`src/rtl/led_ctrl_pkg.sv`:
```
// Shared encodings for the LED pattern sequencer: pattern modes, FSM states
// and command field widths.
package led_ctrl_pkg;

    localparam int MODE_W  = 3;
    localparam int SPEED_W = 4;

    typedef enum logic [MODE_W-1:0] {
        MODE_OFF    = 3'd0,
        MODE_LEFT   = 3'd1,
        MODE_RIGHT  = 3'd2,
        MODE_BOUNCE = 3'd3,
        MODE_BLINK  = 3'd4,
        MODE_FILL   = 3'd5
    } mode_e;

    typedef enum logic [1:0] {
        S_OFF  = 2'd0,
        S_LOAD = 2'd1,
        S_RUN  = 2'd2
    } state_e;

    // True for modes that actually step; OFF and the reserved codes 6/7 do not.
    function automatic logic mode_runs(input logic [MODE_W-1:0] m);
        return (m >= MODE_LEFT) && (m <= MODE_FILL);
    endfunction

endpackage

```
`src/rtl/led_step_gen.sv`:
```
// Two-stage prescaler: a base tick every TICK_DIV cycles, and a step event
// every (speed+1) base ticks. The step output is decoded from the counters so
// the parent can update its registers on the very edge the step lands.
module led_step_gen
    import led_ctrl_pkg::*;
#(
    parameter int TICK_DIV = 50000
) (
    input  logic               clk,
    input  logic               rst_n,
    input  logic               clear,
    input  logic               enable,
    input  logic [SPEED_W-1:0] speed,
    output logic               step
);

    localparam int TICK_W = (TICK_DIV > 2) ? $clog2(TICK_DIV) : 1;

    logic [TICK_W-1:0]  tick_cnt_q, tick_cnt_d;
    logic [SPEED_W-1:0] div_cnt_q, div_cnt_d;
    logic               tick_wrap;

    assign tick_wrap = enable && (tick_cnt_q == TICK_W'(TICK_DIV - 1));
    assign step      = tick_wrap && (div_cnt_q == speed);

    // Next-state for both counters; clear has priority over counting.
    always_comb begin
        tick_cnt_d = tick_cnt_q;
        div_cnt_d  = div_cnt_q;
        if (clear) begin
            tick_cnt_d = '0;
            div_cnt_d  = '0;
        end else if (enable) begin
            if (tick_wrap) begin
                tick_cnt_d = '0;
                div_cnt_d  = (div_cnt_q == speed) ? '0 : div_cnt_q + SPEED_W'(1);
            end else begin
                tick_cnt_d = tick_cnt_q + TICK_W'(1);
            end
        end
    end

    // Counter registers.
    always_ff @(posedge clk or negedge rst_n) begin
        if (!rst_n) begin
            tick_cnt_q <= '0;
            div_cnt_q  <= '0;
        end else begin
            tick_cnt_q <= tick_cnt_d;
            div_cnt_q  <= div_cnt_d;
        end
    end

endmodule

```
`src/rtl/led_pattern_ctrl.sv`:
```
// LED bank sequencer: accepts mode/speed commands over valid/ready, reloads
// the selected pattern through a one-cycle LOAD state, then advances it on
// each step event from the prescaler.
module led_pattern_ctrl
    import led_ctrl_pkg::*;
#(
    parameter int WIDTH    = 16,
    parameter int TICK_DIV = 50000
) (
    input  logic               clk,
    input  logic               rst_n,
    input  logic               cmd_valid,
    output logic               cmd_ready,
    input  logic [MODE_W-1:0]  cmd_mode,
    input  logic [SPEED_W-1:0] cmd_speed,
    output logic [WIDTH-1:0]   ledout,
    output logic [MODE_W-1:0]  cur_mode,
    output logic               step_pulse
);

    state_e              state_q, state_d;
    logic [MODE_W-1:0]   mode_q, mode_d;        // raw mode captured at accept
    logic [SPEED_W-1:0]  speed_q, speed_d;
    mode_e               cur_mode_q, cur_mode_d;
    logic [WIDTH-1:0]    pat_q, pat_d;
    logic                dir_right_q, dir_right_d;
    logic                pulse_q, pulse_d;
    logic                accept;
    logic                step;

    function automatic logic [WIDTH-1:0] init_pattern(input logic [MODE_W-1:0] m);
        case (m)
            MODE_LEFT, MODE_BOUNCE, MODE_FILL: return WIDTH'(1);
            MODE_RIGHT:                        return {1'b1, {(WIDTH-1){1'b0}}};
            MODE_BLINK:                        return '1;
            default:                           return '0;
        endcase
    endfunction

    assign cmd_ready  = (state_q != S_LOAD);
    assign accept     = cmd_valid && cmd_ready;
    assign ledout     = pat_q;
    assign cur_mode   = cur_mode_q;
    assign step_pulse = pulse_q;

    led_step_gen #(
        .TICK_DIV (TICK_DIV)
    ) u_step_gen (
        .clk    (clk),
        .rst_n  (rst_n),
        .clear  (state_q != S_RUN),
        .enable (state_q == S_RUN),
        .speed  (speed_q),
        .step   (step)
    );

    // FSM next-state, command capture and pattern stepping. An accept always
    // wins over a coincident step, which is then dropped.
    always_comb begin
        state_d     = state_q;
        mode_d      = mode_q;
        speed_d     = speed_q;
        cur_mode_d  = cur_mode_q;
        pat_d       = pat_q;
        dir_right_d = dir_right_q;
        pulse_d     = 1'b0;

        case (state_q)
            S_LOAD: begin
                pat_d       = init_pattern(mode_q);
                dir_right_d = 1'b0;
                if (mode_runs(mode_q)) begin
                    cur_mode_d = mode_e'(mode_q);
                    state_d    = S_RUN;
                end else begin
                    cur_mode_d = MODE_OFF;
                    state_d    = S_OFF;
                end
            end
            S_RUN: begin
                if (step && !accept) begin
                    pulse_d = 1'b1;
                    case (cur_mode_q)
                        MODE_LEFT:  pat_d = {pat_q[WIDTH-2:0], pat_q[WIDTH-1]};
                        MODE_RIGHT: pat_d = {pat_q[0], pat_q[WIDTH-1:1]};
                        MODE_BOUNCE: begin
                            if (!dir_right_q && pat_q[WIDTH-1]) begin
                                pat_d       = pat_q >> 1;
                                dir_right_d = 1'b1;
                            end else if (dir_right_q && pat_q[0]) begin
                                pat_d       = pat_q << 1;
                                dir_right_d = 1'b0;
                            end else if (dir_right_q) begin
                                pat_d = pat_q >> 1;
                            end else begin
                                pat_d = pat_q << 1;
                            end
                        end
                        MODE_BLINK: pat_d = ~pat_q;
                        MODE_FILL:  pat_d = (&pat_q) ? WIDTH'(1)
                                                     : ((pat_q << 1) | WIDTH'(1));
                        default:    pat_d = '0;
                    endcase
                end
            end
            default: ;
        endcase

        if (accept) begin
            mode_d  = cmd_mode;
            speed_d = cmd_speed;
            state_d = S_LOAD;
        end
    end

    // State, pattern and output registers.
    always_ff @(posedge clk or negedge rst_n) begin
        if (!rst_n) begin
            state_q     <= S_OFF;
            mode_q      <= '0;
            speed_q     <= '0;
            cur_mode_q  <= MODE_OFF;
            pat_q       <= '0;
            dir_right_q <= 1'b0;
            pulse_q     <= 1'b0;
        end else begin
            state_q     <= state_d;
            mode_q      <= mode_d;
            speed_q     <= speed_d;
            cur_mode_q  <= cur_mode_d;
            pat_q       <= pat_d;
            dir_right_q <= dir_right_d;
            pulse_q     <= pulse_d;
        end
    end

endmodule

```
`config.mk`:
```
export PLATFORM = ihp-sg13g2
export DESIGN_NAME = led_pattern_ctrl
export DESIGN_NICKNAME = d
export VERILOG_FILES = /design/src/rtl/led_ctrl_pkg.sv /design/src/rtl/led_step_gen.sv /design/src/rtl/led_pattern_ctrl.sv
export SDC_FILE = /design/constraint.sdc
export NUM_CORES = 1
export LEC_CHECK = 0
export ABC_AREA = 1
export BUFFER_PORTS_ARGS = -buffer_cell sg13g2_buf_2
export CAP_MARGIN = 10
export CORE_AREA = 20 20 115 118
export CTS_CLUSTER_DIAMETER = 150
export DETAILED_ROUTE_END_ITERATION = 7
export DIE_AREA = 0 0 135 138
export PLACE_DENSITY = 0.86
export SYNTH_ARGS = -nofsm -noshare
export SYNTH_HDL_FRONTEND = slang
export SYNTH_SLANG_ARGS = --single-unit
```
`constraint.sdc`:
```
create_clock -name clk -period 2.2 [get_ports clk]
set_clock_uncertainty 0.2 [all_clocks]
set_input_delay 0.11 -clock clk [delete_from_list [all_inputs] [get_ports clk]]
set_output_delay 0.11 -clock clk [all_outputs]
set_load 0.02 [all_outputs]
```
-- Word level (Yosys, flattened, before mapping)
Index checks and enable logic that the tools add are counted.
- bitwise logic cells: 1
- reductions and logical operators: 18
- equality and inequality tests: 19
- order comparisons: 2
- muxes and demuxes: 26
- add/sub/neg operators: 2
- operator list (kind ; number):
    $mux W16 ; 8
    $pmux W16 S5 ; 1
    $pmux W16 S3 ; 1
    $pmux W16 S2 ; 1
    $add A16 B1 Y16 const B ; 1
    $eq A16 B16 Y1 const B ; 1
    $mux W4 ; 4
    $not A16 Y16 ; 1
    $reduce_and A16 Y1 ; 1
    $eq A3 B2 Y1 const B ; 4
    $eq A3 B3 Y1 const B ; 4
    $reduce_bool A2 Y1 ; 4
    $logic_and A1 B1 Y1 ; 7
    $eq A3 B1 Y1 const B ; 2
    $mux W1 ; 6
    $mux W2 ; 3
    $ne A2 B2 Y1 const B ; 3
    $add A4 B1 Y4 const B ; 1
    $eq A4 B4 Y1 ; 1
    $reduce_and A2 Y1 ; 2
    $reduce_and A4 Y1 ; 1
    $ge A3 B1 Y1 const B ; 1
    $le A3 B3 Y1 const B ; 1
    $mux W3 ; 1
    other kinds (7) ; 8
- output and inout bits: 21
- word-level logic and storage cells: 77
- register bits after elaboration: 50
- input bits: 10

-- Depth between registers and ports, before layout
Gate-level depths: netlist of run 1.
- word-level depth: 6
- gate-level depth with buffers: 11
- mapped depth without buffers: 9

-- Modules after synthesis
From an unflattened synthesis of run 1, not the netlist that was laid out.
- cells, all modules: 364
- area, all modules: 5168.7 µm²
- modules (own cells, without submodules) (module ; sequential area each (µm²) ; area each (µm²) ; cells each ; instances):
    led_pattern_ctrl ; 1469.7 ; 3238.2 ; 234 ; 1
    led_step_gen ; 979.8 ; 1930.5 ; 130 ; 1

-- Worst setup path after synthesis of run 1
Ideal clock, no wire load.
- path type: reg2reg
- start point: register u_step_gen.tick_cnt_q[2]
- end point: register u_step_gen.tick_cnt_q[15]
- stages on the path, launching flop included: 10
- setup time: 0.119 ns
- path buffers: 0
- period minus slack after synthesis: 1.504 ns
- arrival: 1.185 ns
- required time: 1.881 ns
- slack: 0.696 ns
- cell sequence: dfrbpq_1 -> inv_8 -> nor3_2 -> nand4_1 -> nor3_2 -> nand3_1 -> nor3_2 -> nand2_2 -> nand2b_2 -> nor2b_2
- longest elaborated chain between the ends: 5
- elaborated cells between the ends (all ways): 6
- classes of those cells: add/sub: 1; eq/ne: 1; mux: 3; reduce/logical: 1
- ends and longest elaborated chain (item ; RTL line ; source):
    start, declared ; led_step_gen.sv:19 ; logic [TICK_W-1:0] tick_cnt_q, tick_cnt_d;
    start signal, assigned ; led_step_gen.sv:49 ; tick_cnt_q <= tick_cnt_d;
    branches (longest 2 deep; another with $add A16 B1 Y16) ; n/a ;
    $mux W16 (*) ; led_step_gen.sv:34 ; if (tick_wrap) begin
    $mux W16 (*) ; led_step_gen.sv:33 ; end else if (enable) begin
    $mux W16 (*) ; led_step_gen.sv:30 ; if (clear) begin
    net u_step_gen.tick_cnt_d[15] ; led_step_gen.sv:19 ;
Mark *: on every way through the listed nets, which the timed path passes. The select of a mux whose other input is x is not followed.
A chain may end at the register's enable or synchronous reset.

-- Final worst setup path of run 1
Ends and elaborated chain as after synthesis.

==> results.tsv, run 1 <==
stage	metric	value	unit
critical_path	critPathSlowestCell	dfrbpq_1	
grt	antenna_found_initial	0	
logic_synthesis	syn_nets	345	
pwr	combPwrFrac	0.336	
pwr	seq_power_share	0.554	
route	ant_nets	0	
final_layout	nNetsFinal	405	
logic_synthesis	synthSimpleGateAreaFrac	0.294	
logic_synthesis	synth.most_common_cell	nand2_1	
logic_synthesis	yosysUniqueCellTypes	27	
critical_path	cpMostUsedCell	nor3_2	
sta	relSlewSlack	0.870	
placed_design	gp_congestion	0.484	
floorplan	die_w	135	um
sta	tightestPinTransition	0.325	ns
logic_synthesis	synth_area	4810	um2
logic_synthesis	synth_mux_area_frac	0.0151	
pwr	switching_share	0.333	
pwr	p_leak	240	nW
sta	setup_tns	0	ns
critical_path	worstPathCellList	inv_8 > nor3_2 > nand4_1 > nor3_2 > nand3_1 > nor3_2 > nand2_2 > nand2b_2 > nor2b_2	
floorplan	start_util	0.538	
final_layout	finalCoreUtilization	0.611	
critical_path	path_delay_family	simple AND/OR/NAND/NOR gates	
sta	finalMaxSlewViolations	0	
pwr	max-vdd-ir-drop	4.66	mV
logic_synthesis	syn_area_per_cell	14.4	um2
route	totalWireLength	8.66	mm
sta	drv_fanout	0	
critical_path	cp-end-kind	register	
route	vias	2406	
critical_path	critPathBufInv	1	
logic_synthesis	synth_compound_area_frac	0.102	
final_layout	n_fill_cell	496	
floorplan	die_height	138	um
clock_network	cts_tree	done	
placed_design	io_buffer_count	30	
critical_path	cp-start-kind	register	
floorplan	ioPinCount	31	
clock_network	cts_setup_buffers	0	
sta	timing.final.crit_period	1.73	ns
logic_synthesis	yosys.area.top_type	dfrbpq_1	
route	remaining_drc_errors	0	
grt	grt.total_usage	0.0644	
placed_design	dpl_worst_slack	0.461	ns
route	drtIter0Drc	170	
job	max-cap-violations	0	
route	dr.pass1.iters	4	
final_layout	antenna_cells	0	
sta	finalCritPeriodShare	0.787	
logic_synthesis	yosysWarningCount	1	
logic_synthesis	synth-seq-cells	50	
logic_synthesis	synth_area_leaders	dfrbpq_1 (51%), nand2_1 (10%), nor2_1 (7.7%)	
grt	grt_overflow	0	
sta	worst_slack	0.469	ns
grt	grt_pass1_wl	13.9	mm
pwr	power.density	600	nW/um2
critical_path	slowest_delay	0.25	ns
logic_synthesis	ys_seq_area_frac	0.509	
floorplan	rows	25	
sta	hold_viol_final	0	
route	avgViaCountPerCell	6.03	
critical_path	critPathKind	reg2reg	
clock_network	cts_max_level	3	
clock_network	numCtsBuffers	9	
clock_network	cts_buffer_depth	2	
critical_path	crit_path_max_fanout	5	
route	detail_route.wl_per_cell	21.7	um
pwr	p_switching	1.09	mW
sta	rsz0062_at_grt	false	
critical_path	crit_arrival	1.64	ns
status	outcome	finished, final reports clean	
placed_design	dp.cells	375	
clock_network	cts-root-buf	buf_4	
sta	whs	0.0913	ns
clock_network	path_clk_slew	0.05	ns
sta	setup_violations	0	
final_layout	drive_gt1_frac	0.128	
placed_design	hpwl	6.75	mm
logic_synthesis	ys_dominant_reg_cell	dfrbpq_1	
sta	max_freq	578	MHz
floorplan	core	8940	um2
final_layout	area_delta_synth_final	13.5	%
floorplan	tapCellCount	0	
logic_synthesis	synth.top_cells.by_count	nand2_1 (67), nor2_1 (51), dfrbpq_1 (50), inv_1 (41), a21oi_1 (25)	
logic_synthesis	synth_xor_area_frac	0.0121	
pwr	intPower	2.19	mW
logic_synthesis	synth_comb_area_leader	simple AND/OR/NAND/NOR gates	
logic_synthesis	netlist.area_leader.share	0.509	
final_layout	layoutNonFillerInstCount	399	
pwr	p_clk_frac	0.110	
grt	grt_start_max_net_pins	9	
clock_network	clkSinkCount	50	
min_path	hold_path.class	reg2reg	
grt	first_global_vias	2313	
critical_path	required	2.11	ns
clock_network	clock_latency	0.23	ns
floorplan	die-area	18600	um2
logic_synthesis	syn_inst	335	
==> per-layer routing <==
layer / global-route usage / vias to the layer above / wire [um]
Metal5: 0 / - / 0
Metal4: 0 / 0 / 291
Metal3: 0.0889 / 70 / 3380
Metal2: 0.178 / 1078 / 4990
Metal1: - / 1258 / -
==> through the flow <==
stage / instance area (um2) / total power, mW
after global routing: 5460 / 3.48
after detailed placement: 5150 / 2.92
after global placement: 5150 / 2.87
after floorplan: 4810 / 2.53
after CTS: 5460 / 3.29
final: 5460 / 3.28
==> area by class of cell <==
class | count | area, um2 | share of cell area
Inverter | 44 | 256 | 0.0468
Clock inverter | 6 | 32.7 | 0.00598
Sequential cell | 50 | 2450 | 0.449
Clock buffer | 9 | 131 | 0.0239
Timing Repair Buffer | 58 | 557 | 0.102
Multi-Input combinational cell | 232 | 2040 | 0.373
==> sequential cells by signal, indices dropped and copies added, names as in the netlist <==
name	flops
step_pulse	1
mode_q	3
speed_q	4
u_step_gen.tick_cnt_q	16
u_step_gen.div_cnt_q	4
dir_right_q	1
ledout	16
cur_mode	3
state_q	2
==> power groups by stage <==
stage	sequential, mW	combinational [mW]	clock (mW)
after detailed placement	1.83	1.09	0
after global placement	1.82	1.05	0
after global routing	1.84	1.23	0.404
after CTS	1.81	1.11	0.373
final	1.81	1.10	0.361
after floorplan	1.87	0.663	0
==> final timing paths <==
path                                                from  slack (ns)  depth (start not counted)                   endpoint
worst max-delay path            u_step_gen.tick_cnt_q[2]        0.47                          9  u_step_gen.tick_cnt_q[15]
worst min-delay path            u_step_gen.tick_cnt_q[0]        0.09                          1   u_step_gen.tick_cnt_q[0]
worst max register to register  u_step_gen.tick_cnt_q[2]        0.47                          9  u_step_gen.tick_cnt_q[15]
worst min register to register  u_step_gen.tick_cnt_q[0]        0.09                          1   u_step_gen.tick_cnt_q[0]
max in group asynchronous                          rst_n        0.99                          4  u_step_gen.tick_cnt_q[11]
min in group asynchronous                          rst_n        0.26                          2                  ledout[8]
==> worst reg2reg max path: stages (launching register included) <==
cell and delay [ns]:
dfrbpq_1 0.25, inv_8 0.04, nor3_2 0.15, nand4_1 0.21, nor3_2 0.17, nand3_1 0.18, nor3_2 0.19, nand2_2 0.10
nand2b_2 0.04, nor2b_2 0.09
==> cells by family after synthesis <==
logic type,count (synthesis)
AOI/OAI and AO/OA,51
xor gates and xnor gates,4
buffers and inverters,53
DFF,50
muxes,4
and+or+nand+nor,173
==> repair_timing <==
item                                   4_1_cts  5_1_grt
endpoints found under the hold margin       13        0
resized for setup                            0        0
hold buffers                                 9        0
==> cells in the final DEF (no fill, tap or decap), drive strengths merged <==
master	synthesis	final
nor3	26	26
nor2b	5	5
a22oi	15	15
nand4	4	4
a21oi	25	25
nor2	52	52
dlygate4sd3	0	9
dfrbpq	50	50
mux2	4	4
a21o	1	1
and2	2	2
xor2	4	4
nand3	5	5
o21ai	10	10
nor4	4	4
inv	44	50
nand2b	4	4
nand2	70	70
nand3b	1	1
buf	9	58
(Power assumes the default switching activity.)
==> run 2, diff against run 1 <==
Clock period 2.2 ns to 1.6 ns, I/O delays scaled along.
==> results.tsv, run 2 (same netlist as run 1, synthesis figures left out) <==
stage	metric	value	unit	change
status	outcome	complete, but fails checks		was finished, final reports clean
status	violations	setup timing		
floorplan	tapCellCount	0		unchanged
sta	worst_slack	-0.00479	ns	was 0.469 ns
sta	finalMaxSlewViolations	0		unchanged
clock_network	cts_max_level	3		unchanged
grt	grt.total_usage	0.0682		was 0.0644
clock_network	numCtsBuffers	9		unchanged
sta	max_freq	623	MHz	was 578 MHz
final_layout	drive_gt1_frac	0.173		was 0.128
final_layout	area_delta_synth_final	20.9	%	was 13.5%
sta	hold_viol_final	0		unchanged
critical_path	required	1.52	ns	was 2.11 ns
placed_design	hpwl	7.22	mm	was 6.75 mm
sta	tightestPinTransition	0.246	ns	was 0.325 ns
placed_design	dpl_worst_slack	-0.0298	ns	was 0.461 ns
clock_network	clock_latency	0.23	ns	about the same
pwr	p_leak	225	nW	was 240 nW
route	wl_metal2	5.24	mm	was 4.99 mm
critical_path	crit_path_max_fanout	5		unchanged
critical_path	r2r_setup_slack	-0.005	ns	was 0.47 ns
floorplan	die_height	138	um	unchanged
placed_design	dp.cells	399		was 375
final_layout	multi_input_area	2090	um2	was 2040 um2
pwr	max-vdd-ir-drop	17.2	mV	was 4.66 mV
grt	grt_overflow	0		unchanged
floorplan	die-area	18600	um2	unchanged
route	wl_metal4	419	um	was 291 um
sta	drv_fanout	0		unchanged
route	detail_route.wl_per_cell	21.6	um	was 21.7 um
grt	grt_pass1_wl	14.6	mm	was 13.9 mm
route	remaining_drc_errors	0		unchanged
floorplan	ioPinCount	31		unchanged
critical_path	reg2reg_depth	9		unchanged
final_layout	nNetsFinal	439		was 405
pwr	power.density	813	nW/um2	was 600 nW/um2
route	drtIter0Drc	114		was 170
sta	rsz0062_at_grt	true		was false
sta	finalCritPeriodShare	1.00		was 0.787
floorplan	core	8940	um2	unchanged
sta	setup_tns	-0.00479	ns	was 0 ns
sta	setup_violations	1		was 0
placed_design	gp_congestion	0.498		was 0.484
clock_network	path_clk_slew	0.05	ns	about the same
grt	antenna_found_initial	0		unchanged
final_layout	layout_commonest_cell	nand2_1		unchanged
floorplan	start_util	0.538		unchanged
floorplan	rows	25		unchanged
critical_path	cp-end-kind	register		unchanged
critical_path	critPathKind	reg2reg		unchanged
sta	timing.final.crit_period	1.60	ns	was 1.73 ns
final_layout	n_fill_cell	461		was 496
route	metal3_length	3.69	mm	was 3.38 mm
final_layout	finalCoreUtilization	0.651		was 0.611
critical_path	cp-start-kind	register		unchanged
route	ant_nets	0		unchanged
sta	relSlewSlack	0.902		was 0.870
route	dr.pass1.iters	4		unchanged
min_path	hold_start	u_step_gen.tick_cnt_q[0]		unchanged
final_layout	antenna_cells	0		unchanged
route	totalWireLength	9.37	mm	was 8.66 mm
final_layout	final_cell_area	5820	um2	was 5460 um2
route	vias	2541		was 2406
final_layout	layoutNonFillerInstCount	433		was 399
min_path	hold_depth	1		unchanged
floorplan	die_w	135	um	unchanged
clock_network	clkSinkCount	50		unchanged
min_path	worstHoldEndpoint	u_step_gen.tick_cnt_q[0]		unchanged
placed_design	io_buffer_count	30		unchanged
clock_network	cts_tree	done		unchanged
grt	first_global_vias	2468		was 2313
clock_network	cts_buffer_depth	2		unchanged
min_path	hold_path.class	reg2reg		unchanged
job	max-cap-violations	0		unchanged
grt	grt_start_max_net_pins	9		unchanged
final_layout	most-common-layout-cells	nand2_1 (65), nor2_1 (49), dfrbpq_1 (47), inv_1 (46), buf_1 (42)		was nand2_1 (67), nor2_1 (51), dfrbpq_1 (50), inv_1 (47), buf_2 (30)
critical_path	r2r-start	u_step_gen.tick_cnt_q[0]		was u_step_gen.tick_cnt_q[2]
critical_path	rr_endpoint	u_step_gen.tick_cnt_q[15]		unchanged
final_layout	regArea	2450	um2	about the same
critical_path	crit_arrival	1.53	ns	was 1.64 ns
placed_design	post_dp_cell_area	5360	um2	was 5150 um2
route	avgViaCountPerCell	5.87		was 6.03
clock_network	cts-root-buf	buf_4		unchanged
run 2: cell count changes in the layout (fill, tap and decap cells not counted), moves of 3 or more:
cell,delta
buf_1,+23
buf_2,+7
buf_4,+3
dfrbpq_1,-3
dfrbpq_2,+3
nor3_1,-3
nor3_2,+3
run 2: through the flow:
step | total power, mW | hold WS, ns
2_1_floorplan | 3.48 | -0.0462
3_3_place_gp | 4.11 | 0.0331
3_5_place_dp | 4.18 | 0.0476
4_1_cts | 4.69 | 0.0942
5_1_grt | 5.00 | 0.0885
6_report | 4.73 | 0.0775
run 2: repair_timing:
item / 4_1_cts / 5_1_grt
setup buffers: 1 / 9
pin swaps: 1 / 10
hold buffers: 9 / 0
gates resized for setup: 0 / 19
setup endpoints to repair: 3 / 22
hold endpoints to repair: 13 / 0
run 2: final cells by class:
| class | instances | share of cell area |
|---|---|---|
| clock buffer | 9 | 0.0225 |
| clock inverter | 6 | 0.00561 |
| inverter | 44 | 0.0443 |
| multi-input combinational | 232 | 0.359 |
| sequential | 50 | 0.422 |
| timing repair buffer | 92 | 0.147 |
run 2: power by group:
part	internal [mW]	switching, mW
Clock	0.219	0.283
Sequential	2.24	0.176
Combinational	0.699	1.12
run 2: per-layer routing:
layer   vias to the layer above  track usage  part of all wire
Metal5                        -            0            0.0019
Metal4                        2            0             0.045
Metal3                       84       0.0978              0.39
Metal2                     1128        0.185              0.56
Metal1                     1327            -                 -
run 2: worst max-delay path, stage by stage (launching register included):
cell and delay, ns:
dfrbpq_2 0.20, nand2_2 0.07, nor3_2 0.16, nand4_1 0.18, nor3_2 0.13, nand3_1 0.16
nor3_2 0.19, nand2_2 0.09, nand2b_2 0.03, nor2b_2 0.09
run 2: how the worst max path moves through the flow:
stage | startpoint | end | slack (ns)
2_1_floorplan | u_step_gen.tick_cnt_q[2] | u_step_gen.tick_cnt_q[15] | 0.1
3_3_place_gp | u_step_gen.tick_cnt_q[2] | u_step_gen.tick_cnt_q[15] | 0.08
3_5_place_dp | u_step_gen.tick_cnt_q[2] | u_step_gen.tick_cnt_q[15] | -0.03
4_1_cts | u_step_gen.tick_cnt_q[2] | u_step_gen.tick_cnt_q[15] | 0.02
5_1_grt | u_step_gen.tick_cnt_q[0] | u_step_gen.tick_cnt_q[13] | -0.11
6_report | u_step_gen.tick_cnt_q[0] | u_step_gen.tick_cnt_q[15] | -0.005
